$ cat src/rtl/digital_sensor_pkg.sv
// rtl/digital_sensor_pkg.sv - command/response codes and state encoding for command_handler
package digital_sensor_pkg;

  typedef enum logic [3:0] {
    ST_IDLE,
    ST_WAIT_ADDR,
    ST_DECODE,
    ST_ISSUE,
    ST_WAIT_SENSOR,
    ST_SEND_CODE,
    ST_WAIT_CODE,
    ST_SEND_VALUE,
    ST_WAIT_VALUE
  } state_t;

  localparam logic [7:0] CMD_STATUS     = 8'h00;
  localparam logic [7:0] CMD_READ_TEMP  = 8'h01;
  localparam logic [7:0] CMD_READ_HUM   = 8'h02;
  localparam logic [7:0] CMD_CONT_TEMP  = 8'h03;
  localparam logic [7:0] CMD_CONT_HUM   = 8'h04;
  localparam logic [7:0] CMD_STOP       = 8'h05;

  localparam logic [7:0] RSP_STATUS     = 8'h07;
  localparam logic [7:0] RSP_TEMP       = 8'h08;
  localparam logic [7:0] RSP_HUM        = 8'h09;
  localparam logic [7:0] RSP_STOPPED    = 8'h0A;
  localparam logic [7:0] RSP_BAD_CMD    = 8'h1E;
  localparam logic [7:0] RSP_SENSOR_ERR = 8'h1F;

  localparam logic [7:0] VAL_SENSOR_ERR = 8'h00;
  localparam logic [7:0] VAL_TIMEOUT    = 8'hFF;

  // Response code for a successful measurement of the given kind (0 temp, 1 humidity)
  function automatic logic [7:0] data_code(input logic kind);
    return kind ? RSP_HUM : RSP_TEMP;
  endfunction

endpackage

$ cat src/rtl/command_handler_if.sv
// rtl/command_handler_if.sv - UART byte, sensor and transmit handshakes of command_handler
interface command_handler_if;
  logic       has_data;
  logic [7:0] data_received;
  logic       sensor_request;
  logic [4:0] sensor_address;
  logic       sensor_kind;
  logic       sensor_done;
  logic [7:0] sensor_data;
  logic       sensor_error;
  logic       tx_start;
  logic [7:0] tx_data;
  logic       tx_done;
  logic       overrun;

  // Handler side
  modport master (
    input  has_data, data_received, sensor_done, sensor_data, sensor_error, tx_done,
    output sensor_request, sensor_address, sensor_kind, tx_start, tx_data, overrun
  );

  // UART / sensor / transmitter side
  modport slave (
    output has_data, data_received, sensor_done, sensor_data, sensor_error, tx_done,
    input  sensor_request, sensor_address, sensor_kind, tx_start, tx_data, overrun
  );
endinterface

$ cat src/rtl/command_timer.sv
// rtl/command_timer.sv - loadable down-counter with expired flag
module command_timer #(
  parameter int WIDTH = 32
) (
  input  logic             clock,
  input  logic             reset,
  input  logic             i_load,
  input  logic [WIDTH-1:0] i_load_value,
  input  logic             i_enable,
  output logic             o_expired
);

  logic [WIDTH-1:0] r_count;

  // Load has priority; counting stops at zero so expired stays asserted
  always_ff @(posedge clock or negedge reset) begin
    if (!reset) begin
      r_count <= '0;
    end else if (i_load) begin
      r_count <= i_load_value;
    end else if (i_enable && (r_count != '0)) begin
      r_count <= r_count - 1'b1;
    end
  end

  assign o_expired = (r_count == '0);

endmodule

$ cat src/rtl/command_handler.sv
// rtl/command_handler.sv - two-byte command frame decoder driving sensor requests and UART replies
module command_handler
  import digital_sensor_pkg::*;
#(
  parameter int unsigned BYTE_TIMEOUT   = 50000,
  parameter int unsigned SENSOR_TIMEOUT = 2000000,
  parameter int unsigned INTERVAL       = 10000000
) (
  input  logic                clock,
  input  logic                reset,
  command_handler_if.master   bus
);

  // Timers count down from N-1 so the expiry cycle is the N-th cycle in the waiting state
  localparam logic [31:0] BYTE_LOAD   = 32'(BYTE_TIMEOUT - 1);
  localparam logic [31:0] SENSOR_LOAD = 32'(SENSOR_TIMEOUT - 1);
  localparam logic [31:0] INT_LOAD    = 32'(INTERVAL - 1);

  state_t     r_state;
  logic [7:0] r_cmd;
  logic [4:0] r_addr;
  logic       r_continuous;
  logic       r_cont_kind;
  logic [4:0] r_cont_addr;
  logic [7:0] r_code;
  logic [7:0] r_value;

  logic w_byte_load, w_byte_en, w_byte_expired;
  logic w_sens_load, w_sens_en, w_sens_expired;
  logic w_int_load, w_int_en, w_int_expired;
  logic w_cont_cmd;
  logic w_busy;

  assign w_cont_cmd  = (r_cmd == CMD_CONT_TEMP) || (r_cmd == CMD_CONT_HUM);
  assign w_busy      = (r_state != ST_IDLE) && (r_state != ST_WAIT_ADDR);

  assign w_byte_load = (r_state == ST_IDLE) && bus.has_data;
  assign w_byte_en   = (r_state == ST_WAIT_ADDR);
  assign w_sens_load = (r_state == ST_ISSUE);
  assign w_sens_en   = (r_state == ST_WAIT_SENSOR);
  // Interval reloads on entering continuous mode and on every expiry, even when a byte wins the cycle
  assign w_int_load  = ((r_state == ST_DECODE) && w_cont_cmd) ||
                       ((r_state == ST_IDLE) && r_continuous && w_int_expired);
  assign w_int_en    = (r_state == ST_IDLE) && r_continuous && !bus.has_data;

  command_timer #(.WIDTH(32)) u_byte_timer (
    .clock(clock), .reset(reset), .i_load(w_byte_load), .i_load_value(BYTE_LOAD),
    .i_enable(w_byte_en), .o_expired(w_byte_expired)
  );

  command_timer #(.WIDTH(32)) u_sensor_timer (
    .clock(clock), .reset(reset), .i_load(w_sens_load), .i_load_value(SENSOR_LOAD),
    .i_enable(w_sens_en), .o_expired(w_sens_expired)
  );

  command_timer #(.WIDTH(32)) u_interval_timer (
    .clock(clock), .reset(reset), .i_load(w_int_load), .i_load_value(INT_LOAD),
    .i_enable(w_int_en), .o_expired(w_int_expired)
  );

  // Frame sequencing, sensor request and two-byte reply, all outputs registered
  always_ff @(posedge clock or negedge reset) begin
    if (!reset) begin
      r_state            <= ST_IDLE;
      r_cmd              <= '0;
      r_addr             <= '0;
      r_continuous       <= 1'b0;
      r_cont_kind        <= 1'b0;
      r_cont_addr        <= '0;
      r_code             <= '0;
      r_value            <= '0;
      bus.sensor_request <= 1'b0;
      bus.sensor_address <= '0;
      bus.sensor_kind    <= 1'b0;
      bus.tx_start       <= 1'b0;
      bus.tx_data        <= '0;
      bus.overrun        <= 1'b0;
    end else begin
      bus.sensor_request <= 1'b0;
      bus.tx_start       <= 1'b0;

      // A byte landing while busy is dropped; a new frame reaching DECODE clears the flag
      if (bus.has_data && w_busy) begin
        bus.overrun <= 1'b1;
      end else if (r_state == ST_DECODE) begin
        bus.overrun <= 1'b0;
      end

      case (r_state)
        ST_IDLE: begin
          if (bus.has_data) begin
            r_cmd   <= bus.data_received;
            r_state <= ST_WAIT_ADDR;
          end else if (r_continuous && w_int_expired) begin
            bus.sensor_kind    <= r_cont_kind;
            bus.sensor_address <= r_cont_addr;
            r_state            <= ST_ISSUE;
          end
        end

        ST_WAIT_ADDR: begin
          if (bus.has_data) begin
            r_addr  <= bus.data_received[4:0];
            r_state <= ST_DECODE;
          end else if (w_byte_expired) begin
            r_state <= ST_IDLE;
          end
        end

        ST_DECODE: begin
          case (r_cmd)
            CMD_READ_TEMP, CMD_READ_HUM, CMD_CONT_TEMP, CMD_CONT_HUM: begin
              bus.sensor_kind    <= (r_cmd == CMD_READ_HUM) || (r_cmd == CMD_CONT_HUM);
              bus.sensor_address <= r_addr;
              if (w_cont_cmd) begin
                r_continuous <= 1'b1;
                r_cont_kind  <= (r_cmd == CMD_CONT_HUM);
                r_cont_addr  <= r_addr;
              end
              r_state <= ST_ISSUE;
            end
            CMD_STOP: begin
              r_continuous <= 1'b0;
              r_code       <= RSP_STOPPED;
              r_value      <= 8'h00;
              r_state      <= ST_SEND_CODE;
            end
            CMD_STATUS: begin
              r_code  <= RSP_STATUS;
              r_value <= {7'b0, r_continuous};
              r_state <= ST_SEND_CODE;
            end
            default: begin
              r_code  <= RSP_BAD_CMD;
              r_value <= r_cmd;
              r_state <= ST_SEND_CODE;
            end
          endcase
        end

        ST_ISSUE: begin
          bus.sensor_request <= 1'b1;
          r_state            <= ST_WAIT_SENSOR;
        end

        ST_WAIT_SENSOR: begin
          if (bus.sensor_done) begin
            if (bus.sensor_error) begin
              r_code  <= RSP_SENSOR_ERR;
              r_value <= VAL_SENSOR_ERR;
            end else begin
              r_code  <= data_code(bus.sensor_kind);
              r_value <= bus.sensor_data;
            end
            r_state <= ST_SEND_CODE;
          end else if (w_sens_expired) begin
            r_code  <= RSP_SENSOR_ERR;
            r_value <= VAL_TIMEOUT;
            r_state <= ST_SEND_CODE;
          end
        end

        ST_SEND_CODE: begin
          bus.tx_start <= 1'b1;
          bus.tx_data  <= r_code;
          r_state      <= ST_WAIT_CODE;
        end

        ST_WAIT_CODE: begin
          if (bus.tx_done) r_state <= ST_SEND_VALUE;
        end

        ST_SEND_VALUE: begin
          bus.tx_start <= 1'b1;
          bus.tx_data  <= r_value;
          r_state      <= ST_WAIT_VALUE;
        end

        ST_WAIT_VALUE: begin
          if (bus.tx_done) r_state <= ST_IDLE;
        end

        default: r_state <= ST_IDLE;
      endcase
    end
  end

endmodule

$ cat src/flat_wrapper.sv
// flat-port wrapper written by rule: the top's interface ports become plain ports
module command_handler_flat import digital_sensor_pkg::*;
#(
  parameter int unsigned BYTE_TIMEOUT   = 50000,
  parameter int unsigned SENSOR_TIMEOUT = 2000000,
  parameter int unsigned INTERVAL       = 10000000
)
  (clock, reset, bus_has_data, bus_data_received, bus_sensor_done, bus_sensor_data, bus_sensor_error, bus_tx_done, bus_sensor_request, bus_sensor_address, bus_sensor_kind, bus_tx_start, bus_tx_data, bus_overrun);
  command_handler_if bus_i ();
  input  logic clock;
  input  logic reset;
  input wire logic [$bits(bus_i.has_data)-1:0] bus_has_data;
  input wire logic [$bits(bus_i.data_received)-1:0] bus_data_received;
  input wire logic [$bits(bus_i.sensor_done)-1:0] bus_sensor_done;
  input wire logic [$bits(bus_i.sensor_data)-1:0] bus_sensor_data;
  input wire logic [$bits(bus_i.sensor_error)-1:0] bus_sensor_error;
  input wire logic [$bits(bus_i.tx_done)-1:0] bus_tx_done;
  output wire logic [$bits(bus_i.sensor_request)-1:0] bus_sensor_request;
  output wire logic [$bits(bus_i.sensor_address)-1:0] bus_sensor_address;
  output wire logic [$bits(bus_i.sensor_kind)-1:0] bus_sensor_kind;
  output wire logic [$bits(bus_i.tx_start)-1:0] bus_tx_start;
  output wire logic [$bits(bus_i.tx_data)-1:0] bus_tx_data;
  output wire logic [$bits(bus_i.overrun)-1:0] bus_overrun;
  assign bus_i.has_data = bus_has_data;
  assign bus_i.data_received = bus_data_received;
  assign bus_i.sensor_done = bus_sensor_done;
  assign bus_i.sensor_data = bus_sensor_data;
  assign bus_i.sensor_error = bus_sensor_error;
  assign bus_i.tx_done = bus_tx_done;
  assign bus_sensor_request = bus_i.sensor_request;
  assign bus_sensor_address = bus_i.sensor_address;
  assign bus_sensor_kind = bus_i.sensor_kind;
  assign bus_tx_start = bus_i.tx_start;
  assign bus_tx_data = bus_i.tx_data;
  assign bus_overrun = bus_i.overrun;
  command_handler #(.BYTE_TIMEOUT(BYTE_TIMEOUT), .SENSOR_TIMEOUT(SENSOR_TIMEOUT), .INTERVAL(INTERVAL)) u_core (.clock(clock), .reset(reset), .bus(bus_i));
endmodule
$ cat config.mk
export PLATFORM = asap7
export DESIGN_NAME = command_handler_flat
export DESIGN_NICKNAME = d
export VERILOG_FILES = /design/src/rtl/digital_sensor_pkg.sv /design/src/rtl/command_handler_if.sv /design/src/rtl/command_timer.sv /design/src/rtl/command_handler.sv /design/src/flat_wrapper.sv
export SDC_FILE = /design/constraint.sdc
export NUM_CORES = 1
export LEC_CHECK = 0
export BUFFER_PORTS_ARGS = -buffer_cell BUFx4_ASAP7_75t_R
export CORE_UTILIZATION = 30
export CORNER = TC
export DETAILED_ROUTE_END_ITERATION = 10
export GPL_TIMING_DRIVEN = 0
export PLACE_DENSITY = 0.47
export SYNTH_ARGS = -nofsm -noshare
export SYNTH_HDL_FRONTEND = slang
export SYNTH_HIERARCHICAL = 1
export SYNTH_MINIMUM_KEEP_SIZE = 0
export SYNTH_SLANG_ARGS = --single-unit
$ cat constraint.sdc
# times in ps, capacitances in fF
create_clock -name clock -period 910 [get_ports clock]
set_input_delay 45.5 -clock clock [delete_from_list [all_inputs] [get_ports clock]]
set_output_delay 45.5 -clock clock [all_outputs]
set_load 2 [all_outputs]
**After elaboration in Yosys (flattened, before gate mapping)**

Cells that the tools add are included.

- $add $sub $neg: 3
- Eq/ne operators: 24
- Muxes and demuxes: 42
- Reduce and logical (&&, ||, !) cells: 41

Operators with widths:

| cell | count |
|---|---|
| $mux W32 | 6 |
| $logic_not A32 Y1 | 3 |
| $reduce_bool A32 Y1 | 3 |
| $sub A32 B1 Y32 const B | 3 |
| $mux W8 | 6 |
| $pmux W8 S2 | 3 |
| $pmux W8 S3 | 2 |
| $pmux W4 S9 | 1 |
| $mux W4 | 8 |
| $eq A4 B3 Y1 const B | 4 |
| $eq A8 B2 Y1 const B | 2 |
| $eq A8 B3 Y1 const B | 2 |
| $reduce_bool A2 Y1 | 8 |
| $mux W5 | 3 |
| $ne A2 B2 Y1 const B | 6 |
| $logic_and A1 B1 Y1 | 11 |
| $pmux W5 S2 | 1 |
| $mux W1 | 9 |
| $reduce_and A3 Y1 | 3 |
| $eq A4 B2 Y1 const B | 2 |
| $eq A8 B1 Y1 const B | 1 |
| $logic_not A8 Y1 | 1 |
| $ne A3 B2 Y1 const B | 2 |
| $reduce_and A5 Y1 | 1 |
| other kinds (15) | 19 |

- Bits in registers: 153
- Input bits: 22
- Output and inout bits: 17
- Word-level logic and storage cells: 127

**Longest topological paths before layout**

Gate-level depths: netlist of run 1.

- Depth in word-level cells: 6
- Depth in mapped cells: 13

**Hierarchy**

Netlist of run 1, hierarchy kept.

Modules (own cells, without submodules):

| module | times used | cells an instance | area an instance (sq um) | seq. area each (sq um) |
|---|---|---|---|---|
| command_timer | 3 | 252 | 35.692 | 12.131 |
| command_handler | 1 | 322 | 44.848 | 20.470 |

**Worst setup path before layout of run 1**

Ideal clock, no wire load.

- Path type: register to register
- Start: register u_core.u_interval_timer.r_count[2]
- End: register u_core.u_interval_timer.r_count[21]
- Setup time: 8.6 ps
- Data arrival time: 389.3 ps
- Data required time: 901.4 ps
- Slack: 512.1 ps
- Cell stages (with the launch flop): 14
- Path buffers: 2
- Path through: DFFASRHQNx1 > AND5x2 > AND3x1 > BUFx6f > NAND3x1 > INVx1 > AND3x1 > OR2x2 > INVx1 > NAND2x1 > AO31x2 > BUFx6f > NOR3x1 > AO221x2

- Word-level cells in the longest chain between the ends: 4
- Elaborated cells on any way between the ends: 9
- Classes of those cells: 1 x add/sub; 2 x mux; 6 x reduce/logical

Ends and longest elaborated chain:

| item | line | text |
|---|---|---|
| from (decl) | command_timer.sv:13 | `logic [WIDTH-1:0] r_count;` |
| from (signal assigned) | command_timer.sv:20 | `r_count <= i_load_value;` |
| from (signal assigned) | command_timer.sv:22 | `r_count <= r_count - 1'b1;` |
| $logic_not A32 Y1 (*) | command_timer.sv:26 | `assign o_expired = (r_count == '0);` |
| net u_core.w_int_expired | command_handler.sv:30 | `logic w_int_load, w_int_en, w_int_expired;` |
| $logic_and A1 B1 Y1 (*) | command_handler.sv:43 | `((r_state == ST_IDLE) && r_continuous && w_int_expired);` |
| $logic_or A1 B1 Y1 (*) | command_handler.sv:42 | `assign w_int_load = ((r_state == ST_DECODE) && w_cont_cmd) \|\|` |
| net u_core.w_int_load | command_handler.sv:30 |  |
| $mux W32 / $reduce_bool A2 Y1 (equally long branches) | -- |  |

Mark *: on every way through the listed nets, which the timed path passes. The rest lies on a longest branch. The select of a mux whose other input is x is not followed.
A chain may end at the register's enable or synchronous reset.

**Worst setup path in the final report of run 1**

- Start: register u_core.u_interval_timer.r_count[21]
- End: register u_core.u_interval_timer.r_count[17]

Same word-level chain as after synthesis.

==> impl_metrics.csv, run 1 <==
group,metric,value,unit
setup_path,critPathBufInv,3,
place,gp_congestion,0.543,
grt,grt_overflow,0,
finish,multi_input_area,84.0,um2
sta,tightestPinTransition,198,ps
sta,fin_crit_sh,0.518,
power,p_switching,0.000475,W
min_path,min_path_type,"primary input to asynchronous set/reset pin",
finish,seqCellArea,56.9,um2
setup_path,cpMostUsedCell,"INVx1",
synthesis,synth_cell_types,45,
setup_path,worstSetupStartpointType,"flop",
synthesis,synth_top_area_cell,"DFFASRHQNx1",
synthesis,ys_seq_elements,150,
finish,nets,1415,
grt,grt_pass1_vias,10300,
routing,drtIter0Drc,249,
setup_path,max_stage_delay,71,ps
sta,maxSlewHeadroom,0.382,
synthesis,syn_inst,1078,
setup_path,required,972,ps
floorplan,die_width,24.5,um
setup_path,end_kind,"flop",
cts,postCtsSetupRepairBufs,0,
routing,drc_errors,0,
cts,h-tree-depth,4,
routing,routed_via_density,7.21,
finish,antennaDiodeCount,0,
grt,grt_pass1_wl,5690,um
setup_path,critical_path_class,"flop to flop",
cts,root_buffer,"BUFx8",
synthesis,synth-main-ff-cell,"DFFASRHQNx1",
synthesis,ys_warn_count,36,
sta,skew,8.68,ps
cts,cts.sinks,150,
power,p_int,0.000725,W
floorplan,die_y,24.5,um
setup_path,startpoint,"u_core/u_interval_timer/r_count[21]",
synthesis,synth_seq_area_share,0.374,
power,combPwrFrac,0.467,
cts,cts_resized,0,
sta,setup_tns,0,ps
routing,vias,11300,
finish,drive_gt1_frac,0.287,
place,io_buffers,37,
cts,cts_inserted_buffers,17,
setup_path,cp_max_fo,10,
power,p_sw_frac,0.396,
place,dpl.hpwl,2620,um
synthesis,synth_area_leaders,"DFFASRHQNx1 (37%), AND2x2 (5.1%), OAI21x1 (3.9%), OA21x2 (3.6%), INVx1 (3.6%)",
power,seqPwrFrac,0.335,
power,clock_power_share,0.198,
sta,hold_viol,0,
setup_path,cp_top_family,"simple AND/OR/NAND/NOR gates",
finish,area_growth,18.4,%
routing,wl_per_cell,2.33,um
setup_path,arrival,534,ps
flow_run,cap_violations,0,
setup_path,cp_slowest_cell,"DFFASRHQNx1",
floorplan,rows,83,
grt,grt_usage,0.0770,
cts,clkLatencyLatePin,84,ps
sta,setup_violations,0,
power,p_leak,131,nW
sta,maxSlewViolCount,0,
cts,clk_pin_slew,13,ps
cts,cts_tree,"done",
power,power_density,6670,mW/mm2
cts,cts_buffer_depth,2,
power,ir_drop,1690,uV
setup_path,worstPathCellList,"AND5x1, AND4x2, NAND3x1, INVx1, AND3x1, OR2x2, INVx1, NAND2x1, AO31x2, BUFx6f, OR3x1, OA221x2",
grt,grt_start_max_net_pins,62,
floorplan,initial_core_util,0.302,
sta,fmax,2.12,GHz
routing,drtPass1Iterations,4,
finish,final_util,0.357,
synthesis,synth_top_area_frac,0.374,
synthesis,syn-cell-area,152,um2
floorplan,die-area,600,um2
routing,ant_nets,0,
run_status,outcome,"complete, no violations",
power,total_power,0.00120,W
finish,mostFrequentLayoutCells,"TIEHIx1 (187), DFFASRHQNx1 (150), INVx1 (125)",
sta,rsz0062_at_grt,"false",
sta,hold_ws,5.50,ps
synthesis,async_flop_share,1.00,
setup_path,timing.rr.start,"u_core/u_interval_timer/r_count[21]",
floorplan,io_pins,39,
finish,layout_commonest_cell,"TIEHIx1",
finish,nFillCells,2494,
sta,fin_crit,471,ps
routing,wirelength,3670,um
synthesis,syn_avg_cell_area,0.141,um2
floorplan,core_area,503,um2
==> worst register-to-register path: stages, from the launching register on <==
cell and delay, ps:
DFFASRHQNx1 71, AND5x1 64, AND4x2 59, NAND3x1 26, INVx1 21, AND3x1 27, OR2x2 23, INVx1 16
NAND2x1 17, AO31x2 46, BUFx6f 35, OR3x1 24, OA221x2 22
==> per-layer routing <==
layer | GRT usage | routed length (um)
M7 | 0 | 0
M6 | 0 | 0
M5 | 0.0166 | 53
M4 | 0.0202 | 170
M3 | 0.149 | 1780
M2 | 0.190 | 1660
==> power by group through the flow <==
stage / registers, W / logic, W / clock network, W
2_1_floorplan: 0.000388 / 0.000481 / 0
3_3_place_gp: 0.000406 / 0.000555 / 0
3_5_place_dp: 0.000405 / 0.000560 / 0
4_1_cts: 0.000403 / 0.000562 / 0.000242
5_1_grt: 0.000411 / 0.000589 / 0.000250
6_report: 0.000402 / 0.000560 / 0.000238
==> synth_stat cells, types with 34 or more instances <==
| cell | count |
|---|---|
| AND2x2 | 88 |
| AND3x1 | 42 |
| AND4x1 | 47 |
| AO21x1 | 35 |
| BUFx2 | 34 |
| DFFASRHQNx1 | 150 |
| INVx1 | 125 |
| NAND2x1 | 58 |
| OA211x2 | 34 |
| OA21x2 | 54 |
| OAI21x1 | 51 |
| OR3x1 | 62 |
| OR4x1 | 39 |
==> state kept, by name (all words and copies together), names as in the netlist <==
signal,cells
u_core/bus.overrun,1
u_core/bus.sensor_address,5
u_core/bus.sensor_kind,1
u_core/bus.sensor_request,1
u_core/bus.tx_data,8
u_core/bus.tx_start,1
u_core/r_addr,5
u_core/r_cmd,8
u_core/r_code,5
u_core/r_cont_addr,5
u_core/r_cont_kind,1
u_core/r_continuous,1
u_core/r_state,4
u_core/r_value,8
u_core/u_byte_timer/r_count,32
u_core/u_interval_timer/r_count,32
u_core/u_sensor_timer/r_count,32
==> metrics by stage <==
step	std cells	cell area, um2	worst slack [ps]
2_1_floorplan	1325	163	512
3_3_place_gp	1528	171	447
3_5_place_dp	1530	172	451
4_1_cts	1572	180	442
5_1_grt	1572	180	426
6_report	1572	180	439
==> final timing paths <==
| kind | cells after the start | slack, ps | to |
|---|---|---|---|
| min in group clock | 3 | 9 | u_core/r_cmd[7] |
| setup reg to reg | 12 | 439 | u_core/u_interval_timer/r_count[17] |
| max in group asynchronous | 3 | 820 | u_core/u_interval_timer/r_count[18] |
| hold reg to reg | 1 | 55 | u_core/r_value[4] |
| hold / removal | 3 | 6 | u_core/u_sensor_timer/r_count[30] |
| setup / recovery | 12 | 439 | u_core/u_interval_timer/r_count[17] |
==> area by class of cell <==
class,instances,area share
multi-input cells,743,0.467
flip-flops and latches,150,0.316
tie cells,252,0.0613
clock buffers,22,0.0338
inverters,125,0.0304
repair buffers,49,0.0300
plain buffers,55,0.0298
well taps,166,0.0269
clock inverters,10,0.00478
==> timing repair <==
| item | in CTS | in global routing |
|---|---|---|
| setup endpoints to repair | 0 | 0 |
| endpoints found under the hold margin | 52 | 0 |
| hold buffers | 10 | 0 |
==> logic make-up after synthesis <==
kind of cell    share of synthesized area
simple gates                        0.305
compound gates                      0.230
buf+inv                            0.0713
other cells                       0.00144
xor+xnor                           0.0179
flops                               0.374
Note: power is estimated with default switching activity, not from simulation.
==> run 2, diff against run 1 <==
--- a/config.mk
+++ b/config.mk
@@ -5,12 +5,13 @@
 export SDC_FILE = /design/constraint.sdc
 export NUM_CORES = 1
 export LEC_CHECK = 0
+export ABC_AREA = 1
 export BUFFER_PORTS_ARGS = -buffer_cell BUFx4_ASAP7_75t_R
 export CORE_UTILIZATION = 30
 export CORNER = TC
 export DETAILED_ROUTE_END_ITERATION = 10
 export GPL_TIMING_DRIVEN = 0
-export PLACE_DENSITY = 0.47
+export PLACE_DENSITY = 0.48
 export SYNTH_ARGS = -nofsm -noshare
 export SYNTH_HDL_FRONTEND = slang
 export SYNTH_HIERARCHICAL = 1
==> constraint.sdc (replaced) <==
# times in ps, capacitances in fF
create_clock -name clock -period 420 [get_ports clock]
set_input_delay 21 -clock clock [delete_from_list [all_inputs] [get_ports clock]]
set_output_delay 21 -clock clock [all_outputs]
set_load 2 [all_outputs]
==> impl_metrics.csv, run 2 <==
group,metric,value,unit
synthesis,synth_seq_area_share,0.318,
min_path,min_to,"u_core/r_value[0]",
synthesis,async_flop_share,1.00,
cts,cts.sinks,150,
routing,wl_per_cell,2.04,um
synthesis,synth_cell_types,36,
setup_path,arrival,475,ps
cts,h-tree-depth,4,
finish,multi_input_area,111,um2
synthesis,synth_simple_gate_area_frac,0.367,
min_path,worstHoldStart,"bus_sensor_data[0]",
power,p_leak,163,nW
finish,area_growth,19.0,%
grt,grt_overflow,0,
setup_path,r2r_cells,13,
floorplan,core_area,592,um2
finish,final_util,0.359,
cts,cts_tree,"done",
sta,fin_crit,407,ps
finish,nets,1823,
grt,grt_start_max_net_pins,63,
cts,clk_pin_slew,13,ps
routing,wirelength,4060,um
sta,maxSlewHeadroom,0.516,
place,dpl.hpwl,3090,um
cts,clkLatencyLatePin,88,ps
setup_path,timing.rr.start,"u_core/u_interval_timer/r_count[8]",
place,place_ws,-66.8,ps
floorplan,initial_core_util,0.302,
cts,cts_buffer_depth,2,
synthesis,synth-xor-area-share,0.0566,
routing,ant_nets,0,
sta,hold_viol,0,
synthesis,ys_seq_elements,150,
place,io_buffers,37,
min_path,min_path_cells,6,
finish,fin_cells,1992,
finish,nFillCells,3014,
finish,reg.largest.list,"u_core/u_byte_timer/r_count (32), u_core/u_interval_timer/r_count (32), u_core/u_sensor_timer/r_count (32)",
grt,grt_usage,0.0727,
routing,routed_via_density,6.25,
setup_path,critical_path_class,"flop to flop",
setup_path,regToRegEndpoint,"u_core/u_interval_timer/r_count[3]",
sta,rsz0062_at_grt,"true",
synthesis,synth_top_area_frac,0.318,
routing,vias,12500,
run_status,outcome,"complete, no violations",
sta,skew,16.5,ps
synthesis,syn-cell-area,179,um2
finish,antennaDiodeCount,0,
cts,cts_inserted_buffers,17,
synthesis,synthAdderAreaFrac,0,
setup_path,end_kind,"flop",
routing,drtPass1Iterations,4,
min_path,min_path_type,"primary input to flop",
sta,tightestPinTransition,155,ps
grt,use_m4,0.0158,
synthesis,ys_warn_count,36,
floorplan,rows,90,
synthesis,synth_area_leaders,"DFFASRHQNx1 (32%), NAND2x1 (13%), NOR2x1 (11%), OAI21x1 (7.4%), AOI21x1 (6.3%)",
cts,root_buffer,"BUFx8",
routing,drc_errors,0,
flow_run,cap_violations,0,
sta,layout_setup_ws,13.3,ps
setup_path,worstSetupStartpointType,"flop",
routing,drtIter0Drc,129,
floorplan,die_y,26.4,um
place,dp_cells,1890,
place,gp_congestion,0.549,
synthesis,synth-main-ff-cell,"DFFASRHQNx1",
grt,grt_pass1_vias,11700,
finish,drive_gt1_frac,0.227,
finish,seqCellArea,56.9,um2
grt,use_m3,0.154,
synthesis,synth_comb_area_leader,"simple AND/OR/NAND/NOR gates",
synthesis,synth_most_common_cell,"NAND2x1",
synthesis,syn_avg_cell_area,0.125,um2
synthesis,synth_top_area_cell,"DFFASRHQNx1",
sta,maxSlewViolCount,0,
power,power_density,14500,mW/mm2
sta,setup_violations,0,
synthesis,synth_compound_area_frac,0.198,
grt,grt_pass1_wl,6320,um
setup_path,required,488,ps
grt,grt_util_m2,0.165,
synthesis,yosys-top-cells-count,"NAND2x1 (275), NOR2x1 (221), DFFASRHQNx1 (150), INVx1 (145), OAI21x1 (114)",
power,ir_drop,4450,uV
floorplan,die-area,697,um2
sta,fmax,2.46,GHz
sta,setup_tns,0,ps
synthesis,syn_inst,1430,
floorplan,io_pins,39,
sta,fin_crit_sh,0.968,
setup_path,cp_max_fo,10,
floorplan,die_width,26.4,um
grt,busiest_layer,"M2",
setup_path,reg2reg_slack,13,ps
finish,layout_commonest_cell,"NAND2x1",
finish,mostFrequentLayoutCells,"NAND2x1 (275), NOR2x1 (220), TIEHIx1 (186)",
==> run 2: what timing repair did <==
action	CTS	global route
hold buffers	29	1
gates resized for setup	7	3
pin swaps	7	5
endpoints found under the hold margin	50	1
setup buffers	22	20
endpoints found under the setup margin	44	43
==> run 2: kinds of logic after synthesis <==
logic type      Yosys count
compound gates          319
xor+xnor                 63
buf+inv                 191
flops                   150
other cells               5
simple gates            702
==> run 2: metal layers <==
metal / up-vias / wire, um
M1: 5029 / -
M5: 0 / 74
M3: 253 / 2120
M2: 7113 / 1750
M4: 57 / 111
M6: 0 / 0
M7: - / 0
==> run 2: worst max-delay path, cell delays in order, from the launching register on <==
cell and delay (ps):
DFFASRHQNx1 72, NAND2x1 27, NOR2x1 24, NAND2x1 23, NOR2x2 23, AND5x1 30
INVx1 12, NOR2x1 18, AO22x2 42, INVx2 19, BUFx6f 27, OAI21x1 31
NAND2x1 28, OAI21x1 14
==> run 2: final cells by class <==
cell class | count | share of cell area
repair buffers | 111 | 0.0501
inverters | 149 | 0.0311
clock inverters | 4 | 0.00171
flip-flops and latches | 150 | 0.268
plain buffers | 42 | 0.0190
clock buffers | 26 | 0.0321
well taps | 180 | 0.0247
multi-input cells | 1084 | 0.523
tie cells | 246 | 0.0506
==> run 2: metrics by stage <==
stage / hold slack [ps] / area [um2] / power, W
2_1_floorplan: -0.163 / 189 / 0.00227
3_3_place_gp: 54.5 / 198 / 0.00250
3_5_place_dp: 33.7 / 199 / 0.00251
4_1_cts: 0.777 / 211 / 0.00310
5_1_grt: 0.111 / 213 / 0.00322
6_report: 2.37 / 213 / 0.00308
==> run 2: worst max path at each step <==
stage / from / endpoint / slack, ps / depth (start not counted)
2_1_floorplan: u_core/u_interval_timer/r_count[3] / u_core/u_interval_timer/r_count[25] / 0.4 / 12
3_3_place_gp: u_core/u_interval_timer/r_count[3] / u_core/u_interval_timer/r_count[25] / -66 / 12
3_5_place_dp: u_core/u_interval_timer/r_count[3] / u_core/u_interval_timer/r_count[25] / -67 / 12
4_1_cts: u_core/u_interval_timer/r_count[10] / u_core/u_interval_timer/r_count[5] / 0.1 / 12
5_1_grt: u_core/u_interval_timer/r_count[8] / u_core/u_interval_timer/r_count[17] / -4 / 12
6_report: u_core/u_interval_timer/r_count[8] / u_core/u_interval_timer/r_count[3] / 13 / 13
==> run 2: where the power goes <==
group	switching (W)	internal, W
logic	0.00102	0.000708
registers	0.000189	0.000624
clock network	0.000196	0.000344
==> run 3, diff against run 2 <==
--- a/config.mk
+++ b/config.mk
@@ -6,10 +6,10 @@
 export NUM_CORES = 1
 export LEC_CHECK = 0
 export ABC_AREA = 1
-export BUFFER_PORTS_ARGS = -buffer_cell BUFx4_ASAP7_75t_R
 export CORE_UTILIZATION = 30
 export CORNER = TC
 export DETAILED_ROUTE_END_ITERATION = 10
+export DONT_BUFFER_PORTS = 1
 export GPL_TIMING_DRIVEN = 0
 export PLACE_DENSITY = 0.48
 export SYNTH_ARGS = -nofsm -noshare
==> impl_metrics.csv, run 3 (synthesis gave the netlist of run 2 again) <==
group,metric,value,unit
grt,grt_usage,0.0730,
power,ir_drop,4370,uV
setup_path,worstPathCellList,"NAND2x1, NOR2x1, NAND2x1, NOR2x2, AND5x1, INVx1, NOR2x1, AO22x2, BUFx3, BUFx4f, OR3x1, OAI21x1",
grt,grt_overflow,0,
routing,drtPass1Iterations,4,
finish,postLayoutCellArea,211,um2
setup_path,end_kind,"flop",
routing,ant_nets,0,
run_status,outcome,"complete, no violations",
grt,busiest_layer,"M2",
setup_path,worstSetupStartpointType,"flop",
place,dpl.hpwl,3020,um
cts,root_buffer,"BUFx8",
cts,clk_pin_slew,13,ps
sta,fin_crit_sh,0.975,
floorplan,die_y,26.4,um
sta,setup_violations,0,
cts,clkLatencyLatePin,86,ps
finish,layout_commonest_cell,"NAND2x1",
floorplan,die_width,26.4,um
flow_run,cap_violations,0,
grt,grt_pass1_vias,11800,
setup_path,critical_path_class,"flop to flop",
sta,hold_viol,0,
cts,cts.sinks,150,
cts,cts_tree,"done",
sta,fmax,2.44,GHz
sta,layout_setup_ws,10.4,ps
grt,use_m3,0.153,
grt,grt_pass1_wl,6330,um
power,p_leak,159,nW
floorplan,core_area,592,um2
cts,h-tree-depth,4,
floorplan,die-area,697,um2
setup_path,cp_max_fo,10,
routing,wl_per_cell,2.05,um
sta,fin_crit,410,ps
floorplan,initial_core_util,0.302,
setup_path,max_stage_delay,69,ps
place,place_ws,-70.5,ps
sta,maxSlewViolCount,0,
power,power_density,14500,mW/mm2
place,placed_area,194,um2
setup_path,arrival,467,ps
cts,cts_inserted_buffers,17,
sta,setup_tns,0,ps
floorplan,io_pins,39,
sta,hold_ws,7.45,ps
grt,grt_start_max_net_pins,123,
finish,mostFrequentLayoutCells,"NAND2x1 (275), NOR2x1 (220), TIEHIx1 (186)",
routing,drtIter0Drc,145,
finish,drive_gt1_frac,0.229,
sta,skew,12.4,ps
min_path,min_path_type,"primary input to flop",
finish,area_growth,18.2,%
finish,nets,1826,
routing,vias,12400,
sta,maxSlewHeadroom,0.539,
finish,antennaDiodeCount,0,
sta,tightestPinTransition,147,ps
routing,drc_errors,0,
setup_path,required,478,ps
place,gp_congestion,0.548,
grt,use_m4,0.0143,
grt,grt_util_m2,0.166,
floorplan,rows,90,
cts,cts_buffer_depth,2,
routing,wirelength,4100,um
finish,final_util,0.357,
setup_path,cp_slowest_cell,"DFFASRHQNx1",
routing,routed_via_density,6.22,
finish,reg.largest.list,"u_core/u_byte_timer/r_count (32), u_core/u_interval_timer/r_count (32), u_core/u_sensor_timer/r_count (32)",
place,io_buffers,0,
## run 3: final timing paths
kind | slack, ps | to | from | cells past startpoint
setup / recovery | 10 | u_core/u_interval_timer/r_count[9] | u_core/u_interval_timer/r_count[15] | 12
hold / removal | 7 | u_core/r_cmd[6] | bus_data_received[6] | 5
setup reg to reg | 10 | u_core/u_interval_timer/r_count[9] | u_core/u_interval_timer/r_count[15] | 12
hold reg to reg | 51 | u_core/r_cont_addr[4] | u_core/r_addr[4] | 1
max in group asynchronous | 300 | u_core/u_sensor_timer/r_count[13] | reset | 6
min in group asynchronous | 15 | u_core/r_state[2] | reset | 5
## run 3: stage by stage
stage / cells / total power (W)
after floorplan: 1671 / 0.00227
after global placement: 1851 / 0.00245
after detailed placement: 1851 / 0.00246
after CTS: 1972 / 0.00306
after global routing: 1997 / 0.00319
final: 1997 / 0.00305
## run 3: final cells by class
type / instances / area, um2
buffer: 42 / 3.97
clock buffer: 22 / 6.04
clock inverter: 10 / 0.846
fill: 2992 / 381
inverter: 149 / 6.60
multi-input combinational: 1084 / 111
sequential: 150 / 56.9
tap: 180 / 5.25
tie: 246 / 10.8
timing repair buffer: 114 / 9.54
## run 3: where the power goes
part           total, W  internal (W)  switching, W
registers      0.000811      0.000624      0.000187
logic           0.00172      0.000696       0.00102
clock network  0.000520      0.000312      0.000208
## run 3: layer usage
metal / up-vias / routed length [um]
M4: 64 / 144
M5: 0 / 102
M7: - / 0
M6: 0 / 0
M2: 7025 / 1750
M1: 5037 / -
M3: 298 / 2100
## run 3: timing repair
item                       4_1_cts  5_1_grt
pin swaps                        6        2
setup endpoints to repair       48       43
hold buffers                    66        7
setup buffers                   23       17
hold endpoints to repair       179       46
## run 3: worst max-delay path, delay by kind of cell (launching register included)
| kind | cells | cell delay (ps) |
|---|---|---|
| DFF | 1 | 69 |
| AOI/OAI and AO/OA | 2 | 50 |
| and+or+nand+nor | 7 | 184 |
| buffers and inverters | 3 | 78 |
